This design was run with a modified .lib file in place of the original IHP SG13G2 PDK's. Gate delays, capacitances and power were changed (see the excerpt below), so these are not the results of the original IHP SG13G2. The PDK's .lef, .gds and wire RC files are unchanged.

===== src/rtl/instr_sequencer.sv =====
// Multi-cycle CPU control sequencer: fetch with ROM handshake/timeout, decode, execute, write-back, halt.
// Optional SEQ_SINGLE_STEP_EN: return to IDLE after every instruction instead of fetching the next one.
module instr_sequencer #(
  parameter int unsigned PC_WIDTH = 3,
  parameter int unsigned MAX_WAIT = 7
) (
  input  logic                clk,
  input  logic                reset,
  input  logic                start,
  input  logic [2:0]          opcode,
  input  logic [PC_WIDTH-1:0] branch_target,
  input  logic                zero_flag,
  input  logic                rom_ready,
  output logic [PC_WIDTH-1:0] pc,
  output logic                rom_read_enable,
  output logic                ir_load,
  output logic                alu_enable,
  output logic                reg_write,
  output logic [2:0]          state,
  output logic                halted,
  output logic                timeout_err
);

  localparam int unsigned CNT_W = 4;

  localparam logic [2:0] OP_NOP = 3'b000;
  localparam logic [2:0] OP_ALU = 3'b001;
  localparam logic [2:0] OP_LDI = 3'b010;
  localparam logic [2:0] OP_JMP = 3'b011;
  localparam logic [2:0] OP_BZ  = 3'b100;
  localparam logic [2:0] OP_HLT = 3'b111;

  typedef enum logic [2:0] {
    S_IDLE      = 3'd0,
    S_FETCH     = 3'd1,
    S_WAIT      = 3'd2,
    S_DECODE    = 3'd3,
    S_EXECUTE   = 3'd4,
    S_WRITEBACK = 3'd5,
    S_HALT      = 3'd6
  } state_t;

`ifdef SEQ_SINGLE_STEP_EN
  localparam state_t S_AFTER = S_IDLE;
`else
  localparam state_t S_AFTER = S_FETCH;
`endif

  state_t              state_q, state_d;
  logic [PC_WIDTH-1:0] pc_q, pc_d, pc_inc;
  logic [CNT_W-1:0]    cnt_q, cnt_d;
  logic [2:0]          op_q, op_d;
  logic                tmo_q, tmo_d;

  assign pc_inc      = pc_q + PC_WIDTH'(1);
  assign pc          = pc_q;
  assign state       = state_q;
  assign timeout_err = tmo_q;

  // State and datapath-control registers
  always_ff @(posedge clk or posedge reset) begin
    if (reset) begin
      state_q <= S_IDLE;
      pc_q    <= '0;
      cnt_q   <= '0;
      op_q    <= OP_NOP;
      tmo_q   <= 1'b0;
    end else begin
      state_q <= state_d;
      pc_q    <= pc_d;
      cnt_q   <= cnt_d;
      op_q    <= op_d;
      tmo_q   <= tmo_d;
    end
  end

  // Next-state, PC update and strobe decode
  always_comb begin
    state_d         = state_q;
    pc_d            = pc_q;
    cnt_d           = cnt_q;
    op_d            = op_q;
    tmo_d           = tmo_q;
    rom_read_enable = 1'b0;
    ir_load         = 1'b0;
    alu_enable      = 1'b0;
    reg_write       = 1'b0;
    halted          = 1'b0;

    case (state_q)
      S_IDLE: begin
        if (start) state_d = S_FETCH;
      end
      S_FETCH: begin
        rom_read_enable = 1'b1;
        if (rom_ready) begin
          ir_load = 1'b1;
          cnt_d   = '0;
          state_d = S_DECODE;
        end else begin
          cnt_d   = CNT_W'(1);
          state_d = S_WAIT;
        end
      end
      S_WAIT: begin
        rom_read_enable = 1'b1;
        if (rom_ready) begin
          ir_load = 1'b1;
          cnt_d   = '0;
          state_d = S_DECODE;
        end else if (cnt_q == CNT_W'(MAX_WAIT)) begin
          tmo_d   = 1'b1;
          state_d = S_HALT;
        end else begin
          cnt_d = cnt_q + CNT_W'(1);
        end
      end
      S_DECODE: begin
        op_d    = opcode;
        state_d = S_EXECUTE;
      end
      S_EXECUTE: begin
        alu_enable = (op_q == OP_ALU);
        case (op_q)
          OP_ALU, OP_LDI: begin
            pc_d    = pc_inc;
            state_d = S_WRITEBACK;
          end
          OP_JMP: begin
            pc_d    = branch_target;
            state_d = S_AFTER;
          end
          OP_BZ: begin
            pc_d    = zero_flag ? branch_target : pc_inc;
            state_d = S_AFTER;
          end
          OP_HLT: begin
            state_d = S_HALT;
          end
          default: begin
            pc_d    = pc_inc;
            state_d = S_AFTER;
          end
        endcase
      end
      S_WRITEBACK: begin
        reg_write = 1'b1;
        state_d   = S_AFTER;
      end
      S_HALT: begin
        halted = 1'b1;
      end
      default: begin
        state_d = S_HALT;
      end
    endcase
  end

endmodule


===== config.mk =====
export PLATFORM = ihp-sg13g2
export DESIGN_NAME = instr_sequencer
export DESIGN_NICKNAME = d
export VERILOG_FILES = /design/src/rtl/instr_sequencer.sv
export SDC_FILE = /design/constraint.sdc
export NUM_CORES = 1
export LEC_CHECK = 0
export ABC_AREA = 1
export BUFFER_PORTS_ARGS = -buffer_cell sg13g2_buf_2
export CORE_AREA = 20 20 83 86
export CTS_CLUSTER_DIAMETER = 40
export CTS_CLUSTER_SIZE = 8
export DETAILED_ROUTE_END_ITERATION = 10
export DIE_AREA = 0 0 103 106
export GPL_ROUTABILITY_DRIVEN = 0
export LIB_FILES = /design/modified/sg13g2_stdcell_typ_1p20V_25C.lib
export SYNTH_ARGS = -nofsm -noshare
export SYNTH_HDL_FRONTEND = slang
export SYNTH_SLANG_ARGS = --single-unit

===== constraint.sdc =====
create_clock -name clk -period 1.4 [get_ports clk]
set_clock_uncertainty 0.1 [all_clocks]
set_input_delay 0.14 -clock clk [delete_from_list [all_inputs] [get_ports clk]]
set_output_delay 0.14 -clock clk [all_outputs]
set_load 0.01 [all_outputs]

===== ihp-sg13g2_excerpts/config.mk =====
# From ihp-sg13g2/config.mk (excerpt)
# A value set with ?= is a default, which the design's own settings replace.
export DONT_USE_CELLS += \
sg13g2_lgcp_1 \
sg13g2_sighold \
sg13g2_slgcp_1 \
sg13g2_dfrbp_2
export CORE_MARGIN ?= 17.5
export PLACE_DENSITY ?= 0.65
export MIN_ROUTING_LAYER    ?= Metal2
export MAX_ROUTING_LAYER    ?= Metal5

===== ihp-sg13g2_excerpts/tech.lef =====
# From ihp-sg13g2/lef/sg13g2_tech.lef (excerpt)
LAYER Metal2
  TYPE ROUTING ;
  DIRECTION VERTICAL ;
  PITCH 0.48 ;
  WIDTH 0.20 ;
END Metal2
LAYER Metal3
  TYPE ROUTING ;
  DIRECTION HORIZONTAL ;
  PITCH 0.42 ;
  WIDTH 0.20 ;
END Metal3
LAYER Metal4
  TYPE ROUTING ;
  DIRECTION VERTICAL ;
  PITCH 0.48 ;
  WIDTH 0.20 ;
END Metal4
LAYER Metal5
  TYPE ROUTING ;
  DIRECTION HORIZONTAL ;
  PITCH 0.42 ;
  WIDTH 0.20 ;
END Metal5
# From ihp-sg13g2/lef/sg13g2_stdcell.lef (excerpt)
SITE CoreSite
  CLASS CORE ;
  SIZE 0.48 BY 3.78 ;
END CoreSite

===== ihp-sg13g2_excerpts/setRC.tcl =====
# From ihp-sg13g2/setRC.tcl (excerpt)
# Resistance in kohm and capacitance in pF, per um of wire. Final timing uses extracted values instead.
set_layer_rc -layer Metal2 -resistance 2.53519E-03 -capacitance 1.69121E-04
set_layer_rc -layer Metal3 -resistance 1.54329E-03 -capacitance 1.82832E-04
set_layer_rc -layer Metal4 -resistance 6.31424E-04 -capacitance 1.66454E-04
set_layer_rc -layer Metal5 -resistance 6.84051E-04 -capacitance 8.57431E-05
set_wire_rc -signal -resistance 2.07259E-03 -capacitance 1.73072E-04
set_wire_rc -clock -resistance 2.48603E-03 -capacitance 1.44812E-04

===== ihp-sg13g2_excerpts/modified/cells.lib =====
/* modified .lib (not the original values) */
/* An excerpt, not the whole library; the values are the modified ones that the flow read. Cells:
   for some kinds of gate, the type with the most instances after synthesis (run 1). Some cells of
   the worst setup path after synthesis (run 1) are included. Delay tables are given for some arcs
   of that path, cut to the rows and columns near its slews and loads. Further tables are examples,
   with their first few index points only. Other cells, attributes and tables are omitted. */
/* /design/modified/sg13g2_stdcell_typ_1p20V_25C.lib (modified) */
library (sg13g2_stdcell_typ_1p20V_25C) {
  delay_model : table_lookup;
  capacitive_load_unit (1,pf);
  leakage_power_unit : "1pW";
  time_unit : "1ns";
  voltage_unit : "1V";
  nom_voltage : 1.2;
  power_lut_template (POWER_7x7ds1) {
    variable_1 : input_transition_time;
    variable_2 : total_output_net_capacitance;
  }
  lu_table_template (TIMING_DELAY_7x7ds1) {
    variable_1 : input_net_transition;
    variable_2 : total_output_net_capacitance;
  }
  power_lut_template (passive_POWER_7x1ds1) {
    variable_1 : input_transition_time;
  }
  cell (sg13g2_dfrbpq_1) {
    area : 48.9888;
    cell_leakage_power : 1128.24;
    pin (Q) {
      direction : "output";
      function : "IQ";
      timing () {
        related_pin : "CLK";
        timing_sense : non_unate;
        timing_type : rising_edge;
        cell_rise (TIMING_DELAY_7x7ds1) {
          index_1 ("0.0186, 0.0966");
          index_2 ("0.039, 0.0648");
          values ( \
            "0.161572, 0.205413", \
            "0.184912, 0.228534" \
          );
        }
      }
    }
    pin (CLK) {
      direction : "input";
      capacitance : 0.00288047;
      internal_power () {
        rise_power (passive_POWER_7x1ds1) {
          index_1 ("0.0186, 0.0966, 0.174");
          values ( \
            "0.00673855, 0.0065029, 0.00651901" \
          );
        }
      }
    }
    pin (D) {
      direction : "input";
      capacitance : 0.0014764;
    }
    pin (RESET_B) {
      direction : "input";
      capacitance : 0.00529013;
    }
    ff (IQ,IQN) {
      clear : "RESET_B'";
      clocked_on : "CLK";
      next_state : "D";
    }
  }
  cell (sg13g2_inv_1) {
    area : 5.4432;
    cell_leakage_power : 83.7943;
    pin (Y) {
      direction : "output";
      function : "!(A)";
      timing () {
        related_pin : "A";
        timing_sense : negative_unate;
        timing_type : combinational;
        cell_rise (TIMING_DELAY_7x7ds1) {
          index_1 ("0.0186, 0.0966, 0.174");
          index_2 ("0.001, 0.0234, 0.039");
          values ( \
            "0.0119275, 0.0492402, 0.0743195", \
            "0.0231034, 0.0738798, 0.0999584", \
            "0.0286864, 0.0933974, 0.122517" \
          );
        }
      }
      internal_power () {
        related_pin : "A";
        rise_power (POWER_7x7ds1) {
          index_1 ("0.0186, 0.0966");
          index_2 ("0.001, 0.0234");
          values ( \
            "0.000986941, 0.00126914", \
            "0.000986648, 0.00111205" \
          );
        }
      }
    }
    pin (A) {
      direction : "input";
      capacitance : 0.00355564;
    }
  }
  cell (sg13g2_mux2_1) {
    area : 18.144;
    cell_leakage_power : 492.678;
    pin (X) {
      direction : "output";
      function : "(!S*A0)+(S*A1)";
      timing () {
        related_pin : "A0";
        timing_sense : positive_unate;
        timing_type : combinational;
        cell_rise (TIMING_DELAY_7x7ds1) {
          index_1 ("0.0186, 0.0966, 0.174");
          index_2 ("0.001, 0.0234, 0.039");
          values ( \
            "0.0660981, 0.125182, 0.16232", \
            "0.0958103, 0.155173, 0.192392", \
            "0.116029, 0.176139, 0.213477" \
          );
        }
      }
    }
    pin (A0) {
      direction : "input";
      capacitance : 0.00291958;
    }
    pin (A1) {
      direction : "input";
      capacitance : 0.00302884;
    }
    pin (S) {
      direction : "input";
      capacitance : 0.00530283;
    }
  }
  cell (sg13g2_nand2_1) {
    area : 7.2576;
    cell_leakage_power : 117.806;
    pin (Y) {
      direction : "output";
      function : "!(A*B)";
      internal_power () {
        related_pin : "B";
        rise_power (POWER_7x7ds1) {
          index_1 ("0.0186, 0.0966");
          index_2 ("0.001, 0.0234, 0.039");
          values ( \
            "0.00140025, 0.00150616, 0.00148844", \
            "0.00129074, 0.00140844, 0.00141217" \
          );
        }
      }
    }
    pin (A) {
      direction : "input";
      capacitance : 0.00297251;
    }
    pin (B) {
      direction : "input";
      capacitance : 0.00306746;
    }
  }
  cell (sg13g2_nand3_1) {
    area : 9.072;
    pin (Y) {
      direction : "output";
      function : "!(A*B*C)";
      timing () {
        related_pin : "C";
        timing_sense : negative_unate;
        timing_type : combinational;
        cell_fall (TIMING_DELAY_7x7ds1) {
          index_1 ("0.0966, 0.174");
          index_2 ("0.001, 0.0234, 0.039");
          values ( \
            "0.0480779, 0.129783, 0.183971", \
            "0.0579356, 0.145106, 0.200008" \
          );
        }
      }
    }
    pin (A) {
      direction : "input";
      capacitance : 0.00296616;
    }
    pin (B) {
      direction : "input";
      capacitance : 0.00309977;
    }
    pin (C) {
      direction : "input";
      capacitance : 0.00306855;
    }
  }
  cell (sg13g2_nor3_2) {
    area : 16.3296;
    cell_leakage_power : 464.275;
    pin (Y) {
      direction : "output";
      function : "!(A+B+C)";
    }
    pin (A) {
      direction : "input";
      capacitance : 0.00622047;
    }
    pin (B) {
      direction : "input";
      capacitance : 0.00621194;
    }
    pin (C) {
      direction : "input";
      capacitance : 0.0060176;
    }
  }
  cell (sg13g2_nor4_1) {
    area : 10.8864;
    pin (Y) {
      direction : "output";
      function : "!(A+B+C+D)";
      timing () {
        related_pin : "D";
        timing_sense : negative_unate;
        timing_type : combinational;
        cell_rise (TIMING_DELAY_7x7ds1) {
          index_1 ("0.0186, 0.0966");
          index_2 ("0.001, 0.0234");
          values ( \
            "0.06059, 0.289581", \
            "0.0813793, 0.311236" \
          );
        }
      }
    }
    pin (A) {
      direction : "input";
      capacitance : 0.00322569;
    }
    pin (B) {
      direction : "input";
      capacitance : 0.00324324;
    }
    pin (C) {
      direction : "input";
      capacitance : 0.00321012;
    }
    pin (D) {
      direction : "input";
      capacitance : 0.0030592;
    }
  }
  cell (sg13g2_o21ai_1) {
    area : 9.072;
    cell_leakage_power : 162.099;
    pin (Y) {
      direction : "output";
      function : "!((A1+A2)*B1)";
      timing () {
        related_pin : "A1";
        timing_sense : negative_unate;
        timing_type : combinational;
        cell_rise (TIMING_DELAY_7x7ds1) {
          index_1 ("0.0186, 0.0966, 0.174");
          index_2 ("0.001, 0.0234, 0.039");
          values ( \
            "0.0387681, 0.129704, 0.191971", \
            "0.055302, 0.148499, 0.21093", \
            "0.0660527, 0.164584, 0.227243" \
          );
        }
      }
    }
    pin (A1) {
      direction : "input";
      capacitance : 0.00431558;
    }
    pin (A2) {
      direction : "input";
      capacitance : 0.00427597;
    }
    pin (B1) {
      direction : "input";
      capacitance : 0.00410833;
    }
  }
  cell (sg13g2_xor2_1) {
    area : 14.5152;
    cell_leakage_power : 447.257;
    pin (X) {
      direction : "output";
      function : "(A^B)";
      timing () {
        related_pin : "A";
        timing_sense : non_unate;
        timing_type : combinational;
        cell_rise (TIMING_DELAY_7x7ds1) {
          index_1 ("0.0186, 0.0966, 0.174");
          index_2 ("0.001, 0.0234, 0.039");
          values ( \
            "0.0422829, 0.13728, 0.202344", \
            "0.0628845, 0.161112, 0.226387", \
            "0.075492, 0.181174, 0.246995" \
          );
        }
      }
    }
    pin (A) {
      direction : "input";
      capacitance : 0.00689432;
    }
    pin (B) {
      direction : "input";
      capacitance : 0.00616273;
    }
  }
}

# results with the modified .lib
* Cells and area after synthesis (run 1), for the excerpt's cell types
Instances and area:
- nand2_1 | count 31, area 225.0 um^2
- inv_1 | count 20, area 108.9 um^2
- dfrbpq_1 | count 14, area 685.8 um^2
- nand3_1 | count 11, area 99.8 um^2
- o21ai_1 | count 6, area 54.4 um^2
- mux2_1 | count 3, area 54.4 um^2
- xor2_1 | count 3, area 43.5 um^2
- nor3_2 | count 1, area 16.3 um^2
- nor4_1 | count 1, area 10.9 um^2
- other types (10) | count 27, area 290.3 um^2
- all cells | count 117, area 1589.4 um^2

* Cell delays on the worst setup path before layout (run 1)
Ideal clock, no wire load.
Start of the path: path type register to output, launch clock arrival 0.0000 ns
Arcs:
- dfrbpq_1 | pins CLK->Q, edges rise->rise, input slew 0.0000 ns, load 0.0399 pF, cell delay 0.1575 ns, arrival at the output 0.1575 ns
- nand3_1 | pins C->Y, edges rise->fall, input slew 0.1032 ns, load 0.0094 pF, cell delay 0.0797 ns, arrival at the output 0.2372 ns
- nor4_1 | pins D->Y, edges fall->rise, input slew 0.0607 ns, load 0.0100 pF, cell delay 0.1640 ns, arrival at the output 0.4012 ns
At the end point: arrival time 0.4012 ns, data required time 1.1600 ns, path slack 0.7588 ns

# results with the modified .lib
==> results of run 1 <==
worst max-delay path by stage:
stage                          from         endpoint  slack [ns]  cells past startpoint
6_report       state[2]$_DFFE_PP0P_       alu_enable        0.63                      3
5_1_grt        state[1]$_DFFE_PP0P_  rom_read_enable        0.58                      5
4_1_cts        state[2]$_DFFE_PP0P_       alu_enable        0.62                      3
3_5_place_dp   state[2]$_DFFE_PP0P_       alu_enable        0.74                      3
3_3_place_gp   state[2]$_DFFE_PP0P_       alu_enable        0.74                      3
2_1_floorplan  state[2]$_DFFE_PP0P_       alu_enable        0.76                      2
registers in the layout, summed over array words and instances (netlist names):
signal,cells
pc,3
timeout_err,1
state,3
cnt_q,4
op_q,3
worst register-to-register path: stages, from the launching register on:
cell	delay, ns
dfrbpq_1	0.16
inv_4	0.03
nand2_2	0.02
inv_2	0.02
nor3_2	0.12
nand2_2	0.06
nand2_1	0.02
o21ai_1	0.03
cell type report:
type,instances,share of cell area
timing repair buffer,23,0.113
multi-input combinational,77,0.404
clock buffer,3,0.0149
inverter,26,0.0915
sequential,14,0.376
per-stage QoR:
stage,area [um2],total power [mW]
6_report,1820,1.40
5_1_grt,1820,1.54
4_1_cts,1820,1.41
3_5_place_dp,1800,1.29
3_3_place_gp,1800,1.26
2_1_floorplan,1590,1.06
per-layer routing:
metal,vias up,global-route usage,wire length (um),part of all wire
Metal5,-,0,0,0
Metal4,0,0,32,0.011
Metal3,13,0.0655,1370,0.48
Metal2,340,0.0938,1430,0.50
Metal1,424,-,-,-
cell usage after synthesis:
cell type / n / area, um2
nand2b_1: 5 / 45.4
inv_2: 2 / 14.5
nand2_2: 7 / 76.2
nor2_1: 1 / 7.26
xor2_1: 3 / 43.5
o21ai_1: 6 / 54.4
nor4_1: 1 / 10.9
nor2b_2: 1 / 12.7
nand2_1: 31 / 225
xnor2_1: 1 / 14.5
dfrbpq_1: 14 / 686
nand2b_2: 2 / 29.0
inv_1: 20 / 109
nand3b_1: 2 / 25.4
nand3_1: 11 / 99.8
inv_4: 4 / 43.5
mux2_1: 3 / 54.4
nor3_2: 1 / 16.3
nand4_1: 2 / 21.8
where the power goes:
| part | total [mW] | internal [mW] | switching [mW] |
|---|---|---|---|
| logic | 0.677 | 0.251 | 0.425 |
| registers | 0.602 | 0.465 | 0.138 |
| clock network | 0.119 | 0.0408 | 0.0779 |
| total | 1.40 | 0.757 | 0.641 |
cells by family after synthesis:
kind of cell,share of synthesized area
multiplexers,0.0342
buffers and inverters,0.105
AND/OR/NAND/NOR,0.358
flip-flops,0.432
XOR/XNOR,0.0365
AO/OA/AOI/OAI,0.0342
==> flow_summary.yaml, run 1 <==
outcome:
  status: "completed"
logic_synthesis:
  ys_seq_elements: 14
  synth-seq-area-share: 0.432
  synth_cells: 117
  synth_nets: 128
  yosys_warnings: 1
  syn-cell-area_um2: 1590
  synth_cell_types: 19
  synth_area_per_cell_um2: 13.6
setup_path:
  r2r_cells: 7
  r2r_slack_ns: 0.76
  worstPathCellList: "nand3_1 > nor4_1 > buf_2"
  arrival_ns: 0.53
  path_buf_inv: 1
  cp_slowest_stage_delay_ns: 0.17
  start_kind: "flip-flop"
  crit_type: "reg -> out"
  r2r_end: "cnt_q[1]$_DFFE_PP0P_"
  cp_top_family: "simple AND/OR/NAND/NOR gates"
  crit_slowest_cell: "dfrbpq_1"
  required_ns: 1.16
  cp_max_fo: 6
  critPathCaptureType: "output pin"
  regToRegStartpoint: "state[0]$_DFFE_PP0P_"
floorplanning:
  ios: 23
  start_util: 0.421
  coreArea_um2: 3770
  rows: 16
  taps: 0
  dieArea_um2: 10900
  die_h_um: 106
  die_w_um: 103
final_layout:
  utilization: 0.483
  fillCellCount: 250
  drive_above_1_share: 0.294
  area_growth_pct: 14.7
  most-common-layout-cells: "nand2_1, buf_2, inv_1"
  nets: 156
  multi_input_area_um2: 737
  layout_commonest_cell: "nand2_1"
  final_cells: 143
  antenna_cells: 0
  seq_area_um2: 686
timing:
  setup_violations: 0
  hold_viol: 0
  final.min_clock_period_ns: 0.774
  period_share: 0.553
  fmax_mhz: 1290
  setup_tns_ns: 0
  drv_fanout: 0
  worst_slew_pin_slew_ns: 0.149
  worst_slack_ns: 0.626
  hold_ws_ns: 0.0590
  rsz0062_at_grt: "no"
  slew_headroom: 0.941
  finalMaxSlewViolations: 0
drt:
  drtPass1Iterations: 4
  drtIter0Drc: 63
  vias_per_cell: 5.43
  drt_wl_total_mm: 2.83
  via_count: 777
  ant_nets: 0
  route.detailed.drc: 0
  wl_per_cell_um: 19.8
cts:
  cts_max_level: 1
  clk_pin_slew_ns: 0.04
  hold_buffers: 0
  numCtsBuffers: 3
  postCtsSetupBuffers: 0
  cts_sinks: 14
  tritoncts: "built"
  ctsResizeCount: 0
  clock_path_buffers: 2
  clock_latency_ns: 0.10
  ctsRootBufferMaster: "buf_2"
worst_hold_path:
  holdCritStartpoint: "cnt_q[3]$_DFFE_PP0P_"
  min_path_cells: 2
  worstHoldEndpoint: "cnt_q[3]$_DFFE_PP0P_"
  holdCritPathClass: "reg -> reg"
placement:
  dp_slack_ns: 0.736
  hpwl_mm: 2.34
  io_buffer_count: 22
  dp.cells: 140
global_routing:
  grt_pass1_vias: 785
  antenna_found_initial: 0
  grt_pass1_wl_mm: 4.59
  grt_overflow: 0
  grt_max_degree: 9
  grt_use_total: 0.0388
power:
  max-vdd-ir-drop_mv: 9.18
  p_leak_nw: 226
  powerDensity_nw_per_um2: 767
job:
  maxCapViolations: 0
(Power assumes the default switching activity.)
==> inputs of run 2 (changes only) <==
==> constraint.sdc (replaced) <==
create_clock -name clk -period 0.8 [get_ports clk]
set_clock_uncertainty 0.1 [all_clocks]
set_input_delay 0.08 -clock clk [delete_from_list [all_inputs] [get_ports clk]]
set_output_delay 0.08 -clock clk [all_outputs]
set_load 0.01 [all_outputs]
# results with the modified .lib
==> run 2 against run 1 <==
Net effect:
- first-iteration DRC count fell by 9.5%
- sequential power rose by 76%
- hold slack got worse by 0.044 ns
- clock-buffer cell count did not move
- clock power rose by 78%
- combinational power rose by 76%
- final area barely moved
- worst setup slack got worse by 0.54 ns
==> flow_summary.yaml, run 2 (same netlist as run 1, synthesis figures left out) <==
final_layout:
  fin_area_um2: 1830
  fillCellCount: 245
  most-common-layout-cells: "nand2_1, buf_2, inv_1"
  nets: 156
  utilization: 0.484
  largest_register: "cnt_q"
  largest_reg_flops: 4
  area_growth_pct: 14.8
  drive_above_1_share: 0.301
  multi_input_area_um2: 737
  seq_area_um2: 686
  antenna_cells: 0
  layout_commonest_cell: "nand2_1"
timing:
  slew_headroom: 0.942
  finalMaxSlewViolations: 0
  drv_fanout: 0
  fmax_mhz: 1390
  setup_violations: 0
  period_share: 0.897
  hold_viol: 0
  worst_slew_pin_slew_ns: 0.147
  worst_slack_ns: 0.0823
  final.min_clock_period_ns: 0.718
  setup_tns_ns: 0
  rsz0062_at_grt: "no"
drt:
  wl_per_cell_um: 20.2
  drtPass1Iterations: 4
  drtIter0Drc: 57
  ant_nets: 0
  vias_per_cell: 5.15
  via_count: 736
  drt_wl_total_mm: 2.89
  route.detailed.drc: 0
global_routing:
  grt_pass1_vias: 782
  antenna_found_initial: 0
  grt_overflow: 0
  grt_pass1_wl_mm: 4.80
  grt_use_total: 0.0407
  grt_max_degree: 9
setup_path:
  critPathCaptureType: "output pin"
  r2r_end: "cnt_q[0]$_DFFE_PP0P_"
  crit_slowest_cell: "dfrbpq_1"
  regToRegStartpoint: "state[1]$_DFFE_PP0P_"
  cp_slowest_stage_delay_ns: 0.17
  cp_max_fo: 6
  required_ns: 0.62
  arrival_ns: 0.54
  worstPathCellList: "nand3_1 > nor4_1 > buf_2"
  crit_type: "reg -> out"
  path_buf_inv: 1
  r2r_slack_ns: 0.16
  cp_top_family: "simple AND/OR/NAND/NOR gates"
  start_kind: "flip-flop"
  r2r_cells: 6
cts:
  postCtsSetupBuffers: 0
  clk_pin_slew_ns: 0.05
  ctsRootBufferMaster: "buf_2"
  clock_path_buffers: 2
  numCtsBuffers: 3
  clock_latency_ns: 0.10
  cts_max_level: 1
  hold_buffers: 0
  tritoncts: "built"
  cts_sinks: 14
  ctsResizeCount: 0
power:
  powerDensity_nw_per_um2: 1350
  total_power_mw: 2.46
  max-vdd-ir-drop_mv: 18.0
  p_leak_nw: 228
placement:
  hpwl_mm: 2.44
  placed_cell_area_um2: 1800
  io_buffer_count: 22
  dp_slack_ns: 0.172
worst_hold_path:
  min_path_cells: 2
  holdCritPathClass: "in -> reg"
  holdCritStartpoint: "opcode[1]"
  worstHoldEndpoint: "op_q[1]$_DFFE_PP0P_"
job:
  maxCapViolations: 0
floorplanning:
  ios: 23
  start_util: 0.421
  rows: 16
  taps: 0
  dieArea_um2: 10900
  coreArea_um2: 3770
  die_w_um: 103
  die_h_um: 106
outcome:
  status: "completed"
## run 2: area by class of cell
class | instances | share of cell area
repair buffers | 23 | 0.114
inverters | 26 | 0.0915
multi-input cells | 77 | 0.404
flip-flops and latches | 14 | 0.376
clock buffers | 3 | 0.0149
## run 2: worst max path at each step
stage	cells after the start	endpoint	slack, ns	start
after floorplan	6	cnt_q[0]$_DFFE_PP0P_	0.20	state[1]$_DFFE_PP0P_
after detailed placement	6	cnt_q[0]$_DFFE_PP0P_	0.17	state[1]$_DFFE_PP0P_
after CTS	3	alu_enable	0.06	state[2]$_DFFE_PP0P_
after global placement	7	state[2]$_DFFE_PP0P_	0.17	state[2]$_DFFE_PP0P_
final	3	alu_enable	0.08	state[2]$_DFFE_PP0P_
after global routing	3	alu_enable	0.02	state[2]$_DFFE_PP0P_
## run 2: metrics by stage
stage / instances / hold WS [ns]
floorplan: 117 / 0.0466
detailed placement: 140 / 0.0527
CTS: 143 / 0.00731
global placement: 140 / 0.0519
global route: 143 / 0.00823
finish: 143 / 0.0152
## run 2: worst reg2reg max path: cells and delay by family, from the launching register on
kind / cells / stage delay [ns]
AO/OA/AOI/OAI: 1 / 0.05
buffers and inverters: 2 / 0.05
flip-flops: 1 / 0.17
AND/OR/NAND/NOR: 3 / 0.20
## run 2: per-layer routing
metal	wire [um]	part of all wire	track usage
Metal5	0	0	0
Metal3	1350	0.47	0.0639
Metal4	32	0.011	0
Metal2	1510	0.52	0.105
## run 2: report_power, final
group	switching, mW	internal (mW)
sequential	0.246	0.813
clock	0.140	0.0716
combinational	0.753	0.440
